==> config.mk <==
export PLATFORM = ihp-sg13g2
export DESIGN_NAME = usb3_ep_ram_writer
export DESIGN_NICKNAME = d
export VERILOG_FILES = /design/src/rtl/usb3_ep_ram_writer.sv
export SDC_FILE = /design/constraint.sdc
export NUM_CORES = 1
export LEC_CHECK = 0
export ABC_AREA = 1
export BUFFER_PORTS_ARGS = -buffer_cell sg13g2_buf_2
export CAP_MARGIN = 20
export CELL_PAD_IN_SITES_DETAIL_PLACEMENT = 0
export CELL_PAD_IN_SITES_GLOBAL_PLACEMENT = 2
export CORE_MARGIN = 20
export CORE_UTILIZATION = 34
export CTS_BUF_LIST = sg13g2_buf_8
export CTS_CLUSTER_DIAMETER = 100
export DETAILED_ROUTE_END_ITERATION = 10
export GPL_TIMING_DRIVEN = 0
export HOLD_SLACK_MARGIN = 0.08
export MAX_ROUTING_LAYER = Metal4
export PLACE_DENSITY = 0.78
export REMOVE_ABC_BUFFERS = 1
export SYNTH_ARGS = -nofsm -noshare
export SYNTH_HDL_FRONTEND = slang
export SYNTH_SLANG_ARGS = --single-unit
==> constraint.sdc <==
create_clock -name wr_clk -period 3.3 [get_ports wr_clk]
set_clock_uncertainty 0.1 [all_clocks]
set_input_delay 0.495 -clock wr_clk [delete_from_list [all_inputs] [get_ports wr_clk]]
set_output_delay 0.495 -clock wr_clk [all_outputs]
set_load 0.02 [all_outputs]
==> src/rtl/usb3_ep_ram_writer.sv <==
// Ping-pong packet writer: streams beats into one of two 512-word RAM halves,
// commits good packets to the consumer and drops oversize ones.
module usb3_ep_ram_writer #(
  parameter int BUF_WORDS = 512
) (
  input  logic        wr_clk,
  input  logic        wr_rst,
  input  logic        in_valid,
  output logic        in_ready,
  input  logic [31:0] in_dat,
  input  logic        in_last,
  input  logic        in_err,
  output logic        wr_we,
  output logic [9:0]  wr_adr,
  output logic [31:0] wr_dat_w,
  output logic [1:0]  buf_rdy,
  output logic [9:0]  buf_len0,
  output logic [9:0]  buf_len1,
  input  logic [1:0]  buf_done,
  output logic        ovf,
  output logic [15:0] pkt_cnt,
  output logic [1:0]  dbg_state
);

  // Handshake: a beat transfers on a rising wr_clk edge where in_valid and
  // in_ready are both high; in_ready is registered and never depends on in_valid.

  typedef enum logic [1:0] {
    S_IDLE = 2'd0,
    S_FILL = 2'd1,
    S_DROP = 2'd2
  } state_t;

  localparam logic [9:0] FULL = 10'(BUF_WORDS);

  state_t      state_q, state_d;
  logic        fill_sel_q, fill_sel_d;
  logic [9:0]  word_idx_q, word_idx_d;
  logic [1:0]  buf_rdy_q, buf_rdy_d;
  logic [9:0]  len0_q, len0_d, len1_q, len1_d;
  logic [15:0] pkt_cnt_q, pkt_cnt_d;
  logic        wr_we_q, wr_we_d;
  logic [9:0]  wr_adr_q, wr_adr_d;
  logic [31:0] wr_dat_q, wr_dat_d;
  logic        in_ready_q, in_ready_d;
  logic        ovf_q, ovf_d;
  logic        accept;

  assign accept = in_valid & in_ready_q;

  always_comb begin
    state_d    = state_q;
    fill_sel_d = fill_sel_q;
    word_idx_d = word_idx_q;
    buf_rdy_d  = buf_rdy_q & ~buf_done;
    len0_d     = len0_q;
    len1_d     = len1_q;
    pkt_cnt_d  = pkt_cnt_q;
    wr_we_d    = 1'b0;
    wr_adr_d   = wr_adr_q;
    wr_dat_d   = wr_dat_q;
    ovf_d      = 1'b0;
    case (state_q)
      S_IDLE: begin
        if (!buf_rdy_q[fill_sel_q]) begin
          state_d    = S_FILL;
          word_idx_d = 10'd0;
        end
      end
      S_FILL: begin
        if (accept) begin
          if (word_idx_q == FULL) begin
            // 513th beat: the packet is lost either way; only in_last decides
            // whether the tail still has to be swallowed in DROP.
            if (in_last) begin
              ovf_d      = 1'b1;
              word_idx_d = 10'd0;
            end else begin
              state_d = S_DROP;
            end
          end else begin
            wr_we_d    = 1'b1;
            wr_adr_d   = {fill_sel_q, word_idx_q[8:0]};
            wr_dat_d   = in_dat;
            word_idx_d = word_idx_q + 10'd1;
            if (in_last) begin
              word_idx_d = 10'd0;
              if (!in_err) begin
                buf_rdy_d[fill_sel_q] = 1'b1;
                if (fill_sel_q) len1_d = word_idx_q + 10'd1;
                else            len0_d = word_idx_q + 10'd1;
                pkt_cnt_d  = pkt_cnt_q + 16'd1;
                fill_sel_d = ~fill_sel_q;
                state_d    = S_IDLE;
              end
            end
          end
        end
      end
      S_DROP: begin
        if (accept && in_last) begin
          ovf_d      = 1'b1;
          word_idx_d = 10'd0;
          state_d    = S_FILL;
        end
      end
      default: state_d = S_IDLE;
    endcase
    in_ready_d = (state_d != S_IDLE);
  end

  always_ff @(posedge wr_clk or posedge wr_rst) begin
    if (wr_rst) begin
      state_q    <= S_IDLE;
      fill_sel_q <= 1'b0;
      word_idx_q <= 10'd0;
      buf_rdy_q  <= 2'b00;
      len0_q     <= 10'd0;
      len1_q     <= 10'd0;
      pkt_cnt_q  <= 16'd0;
      wr_we_q    <= 1'b0;
      wr_adr_q   <= 10'd0;
      wr_dat_q   <= 32'd0;
      in_ready_q <= 1'b0;
      ovf_q      <= 1'b0;
    end else begin
      state_q    <= state_d;
      fill_sel_q <= fill_sel_d;
      word_idx_q <= word_idx_d;
      buf_rdy_q  <= buf_rdy_d;
      len0_q     <= len0_d;
      len1_q     <= len1_d;
      pkt_cnt_q  <= pkt_cnt_d;
      wr_we_q    <= wr_we_d;
      wr_adr_q   <= wr_adr_d;
      wr_dat_q   <= wr_dat_d;
      in_ready_q <= in_ready_d;
      ovf_q      <= ovf_d;
    end
  end

  assign in_ready  = in_ready_q;
  assign wr_we     = wr_we_q;
  assign wr_adr    = wr_adr_q;
  assign wr_dat_w  = wr_dat_q;
  assign buf_rdy   = buf_rdy_q;
  assign buf_len0  = len0_q;
  assign buf_len1  = len1_q;
  assign pkt_cnt   = pkt_cnt_q;
  assign ovf       = ovf_q;
  assign dbg_state = state_q;

endmodule

# After elaboration in Yosys (flattened, before gate mapping)

Index checks and enable logic that the tools add are counted.

Flip-flop bits (word level): 96
Input port bits: 39
Output and inout port bits: 85
Word-level logic and storage cells: 72

Add/subtract/negate cells: 2
$lt $le $gt $ge: 2
Equal/unequal tests: 7
Muxes and demuxes: 32
Bitwise operators: 7
Reductions and logical operators: 10

Operators by type and width:

| operator                                                    | count |
|---|---|
| two-way mux 10 bit                                          | 6 |
| case mux 10 bit (3 select lines)                            | 1 |
| two-way mux 2 bit                                           | 12 |
| adder 16 x 1 -> 16 bit (second input constant)              | 1 |
| AND reduction 6 bit                                         | 2 |
| adder 10 x 1 -> 10 bit (second input constant)              | 1 |
| == test 10 bit (second input constant)                      | 1 |
| two-way mux 1 bit                                           | 10 |
| AND reduction 5 bit                                         | 2 |
| != test 2 bit (second input constant)                       | 3 |
| case mux 2 bit (3 select lines)                             | 1 |
| != test 3 bit (second input constant)                       | 1 |
| inverter 1 bit                                              | 3 |
| AND reduction 3 bit                                         | 1 |
| nonzero test 3 bit                                          | 1 |
| bitwise AND 2 bit                                           | 1 |
| == test 2 x 1 -> 1 bit (second input constant)              | 1 |
| == test 2 bit (second input constant)                       | 1 |
| logical AND 1 bit                                           | 2 |
| zero test 2 bit                                             | 1 |
| less-than comparator 1 x 2 -> 1 bit (second input constant) | 1 |
| inverter 2 bit                                              | 1 |
| OR 2 bit                                                    | 1 |
| case mux 1 bit (2 select lines)                             | 1 |
| 4 further kinds                                             | 4 |

# Longest topological paths before layout

Gate-level depths: netlist of run 1.

Depth after elaboration: 10
Gate-level depth with buffers: 10
Depth with buffers taken out: 9

# Least setup slack after synthesis of run 1

OpenSTA, ideal clock, no wires.

Path type: input port to flip-flop
Start: input port in_valid
End: register pkt_cnt_q[15], in the netlist pkt_cnt[15]
Setup time: 0.124 ns
Data arrival time: 1.249 ns
Data required time: 3.076 ns
Setup slack: 1.827 ns
Stages: 7
Path buffers: 1
Path through: nand2_1 -> nor2_2 -> nand3_1 -> buf_4 -> nor3_2 -> nand4_1 -> xnor2_1

Longest elaborated chain between the ends: 2

Ends and longest elaborated chain:

| what                          | line | text |
|---|---|---|
| from (decl)                   | 8    | `input logic in_valid,` |
| bitwise AND 1 bit             | 49   | `assign accept = in_valid & in_ready_q;` |
| AND reduction 5 bit (no line) | --   |  |
| to (signal assigned)          | 133  | `pkt_cnt_q <= pkt_cnt_d;` |
| to (decl)                     | 41   | `logic [15:0] pkt_cnt_q, pkt_cnt_d;` |

Every way passes these cells.
A chain may end at the register's enable or synchronous reset.

# Final worst setup path of run 1

Start: input port in_valid
End: register wr_dat_q[21], in the netlist wr_dat_w[21]

Longest elaborated chain between the ends: 2

Ends and longest elaborated chain:

| what                          | line | text |
|---|---|---|
| bitwise AND 1 bit             | 49   |  |
| AND reduction 3 bit (no line) | --   |  |
| to (signal assigned)          | 136  | `wr_dat_q <= wr_dat_d;` |
| to (decl)                     | 44   | `logic [31:0] wr_dat_q, wr_dat_d;` |

Every way passes these cells.

==> flow_summary.yaml, run 1 <==
timing:
  finalHoldViolCount: 0
  worst_pin_slew_ns: 0.2667
  period_needed_ns: 1.854
  rsz0062_at_grt: "no"
  final.period_utilization_pct: 56.18
  setup_viol: 0
  slew_violations: 0
  setup_ws_ns: 1.446
  max_freq_mhz: 539.4
  whs_ns: 0.1934
  relSlewSlack_pct: 89.36
  drv_fanout: 1
floorplanning:
  die_w_um: 186.4
  taps: 0
  core_area_mm2: 0.02096
  die-area_mm2: 0.03473
  io-pin-count: 124
  rows: 38
  die_h_um: 186.4
  initial_utilization_pct: 34.75
critical_path:
  worst_setup_path_start_kind: "input port"
  crit_path_end_kind: "flop"
  crit_arrival_ns: 1.86
  path_cells: "buf_2 -> nand2_1 -> nor2_2 -> inv_1 -> nor2_1 -> buf_1 -> buf_1 -> buf_1 -> mux2_1"
  cp_data_required_time_ns: 3.31
  slowest_delay_ns: 0.25
  cp_max_fo: 8
  crit_top_cell: "buf_1"
  critPathKind: "input port to flop"
  cp_slowest_cell: "buf_1"
cts:
  clkTransAtPathRegs_ns: 0.03
  clockRootBuffer: "buf_8"
  cts_sinks: 96
  cts_buffer_depth: 2
  h-tree-depth: 4
  cts_made_buffers: 17
  cts_setup_buffers: 0
  hold_buffers: 0
  cts_tree: "built"
  cts_resized: 0
  clk_latency_ns: 0.23
placed_design:
  post-place-cells: 478
  dpl.hpwl_um: 12080
  placed_cell_area_mm2: 0.008481
  place_ws_ns: 1.135
  numPortBuffers: 123
  gp_congestion: 0.6524
power:
  vdd_drop_max_mv: 3.035
  p_leak_nw: 802.7
  powerDensity_mw_per_mm2: 437.4
route:
  vias_per_cell: 5.689
  drt_wl_total_um: 15170
  drtPass1Iterations: 4
  ant_nets: 0
  num_vias: 2816
  avgRoutedWirePerCell_um: 30.65
  first_iter_violations: 83
  drcViolationCount: 0
run_status:
  violations: "fanout limit"
  outcome: "complete, but fails checks"
global_route:
  grt_pass1_vias: 3149
  grt_max_degree: 17
  grt_pass1_wl_um: 22690
  grt_usage_pct: 8.185
  grt_overflow_total: 0
  grt_antenna_before_repair: 0
finish:
  nFillCells: 1278
  insertedDiodeCount: 0
  syn_to_final_growth_pct: 21.95
  multiInputGateArea_mm2: 0.002319
  finalNetCount: 536
  drive_gt1_share_pct: 31.11
  fin_util_pct: 42.37
  ff_latch_area_mm2: 0.004703
  design_area_mm2: 0.008881
  finalNonFillerCells: 495
logic_synthesis:
  yosys-top-cells-area: "dfrbpq_1, mux2_1, nor2_1"
  syn_area_mm2: 0.007283
  syn_avg_cell_area_um2: 21.74
  yosysSeqAreaShare_pct: 64.57
  netlist_instances: 335
  synth_common_cells: "dfrbpq_1, mux2_1, nor2_1"
  ys_types: 28
  synth_top_area_share_pct: 64.57
  synthFlopType: "dfrbpq_1"
  yosysTopAreaCell: "dfrbpq_1"
  ys_warn_count: 1
  ys_seq_elements: 96
  yosysMostFrequentCell: "dfrbpq_1"
job:
  cap_violations: 0
worst_hold_path:
  hp-class: "flop to flop"
-- cell families (layout without fill, tap and decap cells) --
kind of cell / after synthesis / count (layout) / synth area share [%]
flops: 96 / 96 / 64.57
mux: 45 / 45 / 11.24
buf+inv: 33 / 193 / 3.587
compound gates: 41 / 41 / 5.107
xor+xnor: 19 / 19 / 3.787
simple gates: 101 / 101 / 11.71
-- layout make-up --
class                           count  area share, %
Timing Repair Buffer              151          14.85
Multi-Input combinational cell    206          26.11
Inverter                           25          1.573
Sequential cell                    96          52.95
Clock buffer                       17          4.515
-- critical path: cells and delay by family --
kind / cells / cell delay, ns
buffers and inverters: 5 / 0.83
AND/OR/NAND/NOR: 3 / 0.33
multiplexers: 1 / 0.21
-- through the flow --
stage / TNS, ns / power, mW
global route: 0 / 4.079
finish: 0 / 3.885
detailed placement: 0 / 3.274
floorplan: 0 / 2.854
CTS: 0 / 3.947
global placement: -0.8776 / 3.305
-- routing by layer --
layer | routed length [um] | track usage (%) | vias to the layer above | part of all wire [%]
Metal1 | - | - | 1511 | -
Metal2 | 7163 | 12.78 | 1297 | 47
Metal3 | 7965 | 10.97 | 8 | 52
Metal4 | 43 | 0 | 0 | 0.28
Metal5 | 0 | - | - | 0
-- state kept, by name (all words and copies together) (netlist names), 2 cells and up --
signal      count
wr_dat_w       32
pkt_cnt        16
buf_len0       10
buf_len1       10
word_idx_q     10
wr_adr         10
buf_rdy         2
dbg_state       2
-- where the power goes --
part | internal (mW) | switching (mW) | total, mW
logic | 0.440 | 0.547 | 0.987
registers | 2.10 | 0.145 | 2.24
clock network | 0.375 | 0.279 | 0.655
total | 2.91 | 0.972 | 3.89
-- path summary, 6_finish.rpt --
kind	from	endpoint	slack (ns)	depth (start not counted)
worst max-delay path	in_valid	wr_dat_w[21]	1.45	9
worst min-delay path	pkt_cnt[9]	pkt_cnt[9]	0.19	1
worst max register to register	word_idx_q[0]	wr_dat_w[21]	1.45	8
worst min register to register	pkt_cnt[9]	pkt_cnt[9]	0.19	1
max in group asynchronous	wr_rst	pkt_cnt[11]	1.76	6
min in group asynchronous	wr_rst	wr_adr[1]	0.54	3
-- layout by cell type, fill, tap and decap left out, drive strengths merged --
cell / Yosys / final
xnor2: 14 / 14
inv: 25 / 25
xor2: 5 / 5
nor2: 38 / 38
nand2: 33 / 33
nand3b: 1 / 1
o21ai: 16 / 16
nand4: 5 / 5
nor2b: 6 / 6
and3: 1 / 1
and2: 2 / 2
buf: 8 / 168
nand3: 7 / 7
a21oi: 25 / 25
mux2: 45 / 45
nor3: 4 / 4
dfrbpq: 96 / 96
nor4: 1 / 1
nand2b: 3 / 3
(Power assumes the default switching activity.)
==> run 2: changes to the inputs <==
Settings changed: ABC_AREA 1 to 0, CORE_UTILIZATION 34 to 33.
Clock period 3.3 ns to 1.5 ns, I/O delays scaled along.
==> run 2 against run 1 <==
Against the previous run:
- the run still ends with fanout limit unresolved
- clock-buffer cell count is the same
- non-clock buffer count up 52
- setup slack worse by 1.4 ns
- first-iteration DRC count up 39%
- total power up 86%
- final cell count increased by 10%
- register-to-register slack lost 1.4 ns
- highest routed layer unchanged
- critical path depth fell by 2
- sequential power is 94% higher
- sequential share of layout area down 5.3 points
- synthesized cell count is 1.2% higher
- wire length up 8.5%
==> flow_summary.yaml, run 2 <==
run_status:
  outcome: "complete, but fails checks"
  violations: "fanout limit"
power:
  p_total_mw: 7.237
  vdd_drop_max_mv: 13.80
  clock_power_share_pct: 19.9
  powerDensity_mw_per_mm2: 732.3
  power_frac_comb_pct: 20.1
  seqPwrFrac_pct: 60.0
  power.net_switching_mw: 1.573
  p_leak_nw: 835.6
  sw_frac_of_total_pct: 21.73
  p_int_mw: 5.663
finish:
  fin_util_pct: 44.62
  drive_gt1_share_pct: 31.56
  finalNonFillerCells: 545
  syn_to_final_growth_pct: 32.21
  final_cell_mix: "buf_2, dfrbpq_1, mux2_1, dlygate4sd3_1, nand2_1"
  insertedDiodeCount: 0
  largest_reg_flops: 32
  finalNetCount: 586
  layout_commonest_cell: "buf_2"
  nFillCells: 1325
timing:
  setup_viol: 0
  finalHoldViolCount: 0
  relSlewSlack_pct: 89.47
  slew_violations: 0
  worst_pin_slew_ns: 0.2640
  setup_ws_ns: 0.06766
  tns_ns: 0
  final.period_utilization_pct: 95.49
  max_freq_mhz: 698.2
  drv_fanout: 1
  rsz0062_at_grt: "yes"
  period_needed_ns: 1.432
logic_synthesis:
  synth_common_cells: "dfrbpq_1, mux2_1, nand2_1"
  yosys-top-cells-area: "dfrbpq_1, mux2_1, nand2_1"
  ys_warn_count: 1
  ys_types: 32
  syn_avg_cell_area_um2: 22.05
  yosysMostFrequentCell: "dfrbpq_1"
  ys_seq_elements: 96
  synth_top_area_share_pct: 62.91
  yosysTopAreaCell: "dfrbpq_1"
  synthFlopType: "dfrbpq_1"
  yosysSeqAreaShare_pct: 62.91
  netlist_instances: 339
  syn_area_mm2: 0.007475
global_route:
  grt_pass1_wl_um: 24720
  grt_pass1_vias: 3425
  grt_antenna_before_repair: 0
  grt_max_degree: 17
  grt_usage_pct: 8.641
  grt_overflow_total: 0
cts:
  cts_sinks: 96
  cts_tree: "built"
  cts_buffer_depth: 2
  clk_latency_ns: 0.24
  cts_made_buffers: 17
  h-tree-depth: 4
  clockRootBuffer: "buf_8"
  clkTransAtPathRegs_ns: 0.03
floorplanning:
  die_w_um: 190.5
  initial_utilization_pct: 33.75
  die_h_um: 190.5
  die-area_mm2: 0.03629
  rows: 39
  io-pin-count: 124
  taps: 0
  core_area_mm2: 0.02215
worst_hold_path:
  hp-class: "input port to flop"
  hold_depth: 4
  hold_start: "in_valid"
  min_to: "ovf"
critical_path:
  slowest_delay_ns: 0.21
  worst_setup_path_start_kind: "flop"
  crit_path_end_kind: "flop"
  cp_slowest_cell: "dfrbpq_1"
  cp_max_fo: 8
  reg2reg_depth: 7
  r2r_start: "dbg_state[1]"
  cp_num_buf_inv: 2
  path_cells: "nand2b_2 -> nor2_2 -> buf_4 -> nand4_1 -> buf_1 -> nor4_1 -> xor2_1"
  critPathKind: "flop to flop"
  cp_data_required_time_ns: 1.51
  crit_arrival_ns: 1.44
  reg2reg_slack_ns: 0.07
  cp_top_family: "simple AND/OR/NAND/NOR gates"
  reg2reg_to: "pkt_cnt[15]"
placed_design:
  post-place-cells: 489
  place_ws_ns: -0.8257
  dpl.hpwl_um: 12590
  gp_congestion: 0.6620
  numPortBuffers: 123
route:
  num_vias: 3140
  vias_per_cell: 5.761
  drcViolationCount: 0
  drt_wl_total_um: 16460
  ant_nets: 0
  drtPass1Iterations: 4
  avgRoutedWirePerCell_um: 30.21
  first_iter_violations: 115
job:
  cap_violations: 0
## run 2: metrics by stage
stage               area (um^2)  hold slack (ns)
floorplan                  7258           0.1988
global route               9883           0.1624
detailed placement         8671           0.1689
CTS                        9709          0.08040
global placement           8373           0.1666
finish                     9883           0.1575
## run 2: power by group through the flow
stage / registers (mW) / logic, mW / clock network [mW]
final: 4.34 / 1.45 / 1.44
after global routing: 4.39 / 1.57 / 1.57
after CTS: 4.34 / 1.43 / 1.48
after detailed placement: 4.37 / 1.35 / 0
after global placement: 4.40 / 1.27 / 0
after floorplan: 4.64 / 0.446 / 0
## run 2: final cells by class
class | instances | area [um^2] | share of cell area [%]
Clock buffer | 17 | 401.0 | 4.057
Inverter | 10 | 67.13 | 0.6793
Multi-Input combinational cell | 219 | 2511 | 25.41
Sequential cell | 96 | 4707 | 47.62
Timing Repair Buffer | 203 | 2197 | 22.23
## run 2: worst min-delay path: cells and delay by family
family | cells | cell delay (ns)
AO/OA/AOI/OAI | 1 | 0.05
buffers and inverters | 2 | 0.09
AND/OR/NAND/NOR | 1 | 0.10
## run 2: worst max path at each step
stage,start,endpoint,cells after the start
after CTS,word_idx_q[1],wr_dat_w[4],10
after global routing,word_idx_q[1],buf_len0[5],10
final,dbg_state[1],pkt_cnt[15],7
after global placement,wr_rst,wr_dat_w[14],2
after floorplan,wr_rst,buf_len0[0],1
after detailed placement,word_idx_q[1],wr_dat_w[18],11
## run 2: cell families (layout without fill, tap and decap cells)
kind of cell	count (synthesis)	count (layout)	share of synthesized area, %
muxes	40	40	9.709
and+or+nand+nor	111	111	13.50
xor gates and xnor gates	17	17	3.301
DFF	96	96	62.91
buffers and inverters	24	230	3.811
AOI/OAI and AO/OA	51	51	6.771
## run 2: per-layer routing
layer	part of all wire [%]	up-vias	wire length (um)	global-route usage (%)
Metal1	-	1670	-	-
Metal2	54	1449	8881	15.79
Metal3	45	21	7406	9.785
Metal4	1.1	0	176	0
Metal5	0	-	0	-
## run 2: timing repair
| item | in CTS | in global routing |
|---|---|---|
| setup buffers | 3 | 5 |
| hold endpoints to repair | 32 | 2 |
| gates cloned | 0 | 0 |
| resized for setup | 32 | 17 |
| hold buffers | 32 | 2 |
| pin swaps | 2 | 3 |
| endpoints found under the setup margin | 90 | 59 |
==> run 3: changes to the inputs <==
Settings changed: HOLD_SLACK_MARGIN 0.08 to unset, PLACE_DENSITY 0.78 to 0.82, SETUP_SLACK_MARGIN set to 0.1.
==> run 3 against run 2 <==
Against the previous run:
- the flow still finishes with violations (fanout limit)
- die area did not move
- flip-flop and latch count unchanged
- global-route usage is 0.067 points lower
- final cell count down 2.9%
==> flow_summary.yaml, run 3 (same netlist as run 2, synthesis figures left out) <==
timing:
  relSlewSlack_pct: 89.68
  setup_ws_ns: 0.09479
  tns_ns: 0
  max_freq_mhz: 711.6
  finalHoldViolCount: 0
  drv_fanout: 1
  final.period_utilization_pct: 93.68
  period_needed_ns: 1.405
  slew_violations: 0
  worst_pin_slew_ns: 0.2587
  rsz0062_at_grt: "yes"
  setup_viol: 0
finish:
  largest_reg_flops: 32
  fin_util_pct: 45.14
  final_cell_mix: "buf_2, dfrbpq_1, mux2_1, buf_1, buf_8"
  nFillCells: 1304
  finalNetCount: 570
  layout_commonest_cell: "buf_2"
  syn_to_final_growth_pct: 33.74
  drive_gt1_share_pct: 40.26
  insertedDiodeCount: 0
global_route:
  grt_antenna_before_repair: 0
  grt_pass1_vias: 3317
  grt_max_degree: 17
  grt_pass1_wl_um: 24590
  grt_usage_pct: 8.573
  grt_overflow_total: 0
cts:
  cts_sinks: 96
  cts_tree: "built"
  clockRootBuffer: "buf_8"
  clkTransAtPathRegs_ns: 0.03
  clk_latency_ns: 0.23
  h-tree-depth: 4
  cts_buffer_depth: 2
  cts_made_buffers: 17
route:
  drtPass1Iterations: 4
  ant_nets: 0
  num_vias: 3104
  drcViolationCount: 0
  first_iter_violations: 133
  drt_wl_total_um: 16380
  vias_per_cell: 5.868
  avgRoutedWirePerCell_um: 30.97
floorplanning:
  initial_utilization_pct: 33.75
  taps: 0
  rows: 39
  die-area_mm2: 0.03629
  die_w_um: 190.5
  die_h_um: 190.5
  io-pin-count: 124
  core_area_mm2: 0.02215
critical_path:
  worst_setup_path_start_kind: "flop"
  crit_arrival_ns: 1.40
  r2r_start: "word_idx_q[6]"
  cp_data_required_time_ns: 1.50
  cp-endpoint: "buf_len0[7]"
  reg2reg_depth: 9
  critPathKind: "flop to flop"
  reg2reg_to: "buf_len0[7]"
  cp-startpoint: "word_idx_q[6]"
  cp_max_fo: 8
  crit_path_end_kind: "flop"
  reg2reg_slack_ns: 0.09
run_status:
  outcome: "complete, but fails checks"
  violations: "fanout limit"
power:
  powerDensity_mw_per_mm2: 740.3
  p_leak_nw: 833.9
  vdd_drop_max_mv: 5.599
placed_design:
  place_ws_ns: -0.8748
  numPortBuffers: 123
  dpl.hpwl_um: 12700
  gp_congestion: 0.6518
job:
  cap_violations: 0
worst_hold_path:
  hp-class: "input port to flop"
  hold_start: "in_dat[20]"
==> run 3: cell types whose count changed in the layout (fill, tap and decap cells not counted), moves of 7 or more <==
| cell | delta |
|---|---|
| nand2_1 | -10 |
| buf_4 | -7 |
| nor2_1 | -9 |
| buf_1 | +8 |
| dfrbpq_1 | -8 |
| buf_16 | +10 |
| dfrbpq_2 | +8 |
| nor2_2 | +9 |
| dlygate4sd3_1 | -33 |
| nand2_2 | +10 |
==> run 3: worst min path at each step <==
stage,depth (start not counted),slack [ns],endpoint
2_1_floorplan,1,0.20,buf_rdy[0]
3_3_place_gp,1,0.17,pkt_cnt[15]
3_5_place_dp,1,0.17,pkt_cnt[15]
4_1_cts,2,0.006,buf_rdy[0]
5_1_grt,2,0.06,wr_dat_w[9]
6_report,2,0.09,wr_dat_w[20]
==> run 3: cell type report <==
cell class / count / area (um^2) / share of cell area (%)
inverter: 10 / 67.13 / 0.6715
multi-input combinational: 219 / 2613 / 26.13
timing repair buffer: 187 / 2195 / 21.96
sequential: 96 / 4721 / 47.22
clock buffer: 17 / 401.0 / 4.011
==> run 3: per-stage QoR <==
| step | cells | power (mW) | hold WS [ns] | area (um^2) |
|---|---|---|---|---|
| 6_report | 529 | 7.401 | 0.08522 | 9997 |
| 5_1_grt | 529 | 7.704 | 0.05853 | 9997 |
| 4_1_cts | 517 | 7.421 | 0.005841 | 9778 |
| 3_5_place_dp | 488 | 5.728 | 0.1733 | 8664 |
| 3_3_place_gp | 448 | 5.669 | 0.1669 | 8373 |
| 2_1_floorplan | 325 | 5.082 | 0.1988 | 7258 |
==> run 3: worst max-delay path, cell delays in order (launching register included) <==
cell	delay (ns)
dfrbpq_2	0.22
nor4_2	0.15
nand4_1	0.19
buf_2	0.14
buf_8	0.09
nand4_1	0.06
buf_4	0.14
buf_16	0.09
nand2_1	0.05
o21ai_1	0.04
==> run 3: power by group <==
part           internal (mW)  switching [mW]
logic                  0.805           0.797
registers               4.15           0.220
clock network          0.825           0.608
total                   5.78            1.62
==> run 3: routing by layer <==
layer,share of wire (%),global-route usage (%),wire (um),up-vias
Metal1,-,-,-,1640
Metal2,55,15.84,9022,1422
Metal3,43,9.575,7085,42
Metal4,1.7,0,275,0
Metal5,0,-,0,-
==> run 3: repair_timing <==
item                                    CTS  global route
gates resized for setup                  89            26
pin swaps                                 9            17
setup buffers                            13            11
cloned                                    0             0
hold buffers                              0             1
endpoints found under the setup margin   93            89
hold endpoints to repair                  0             1
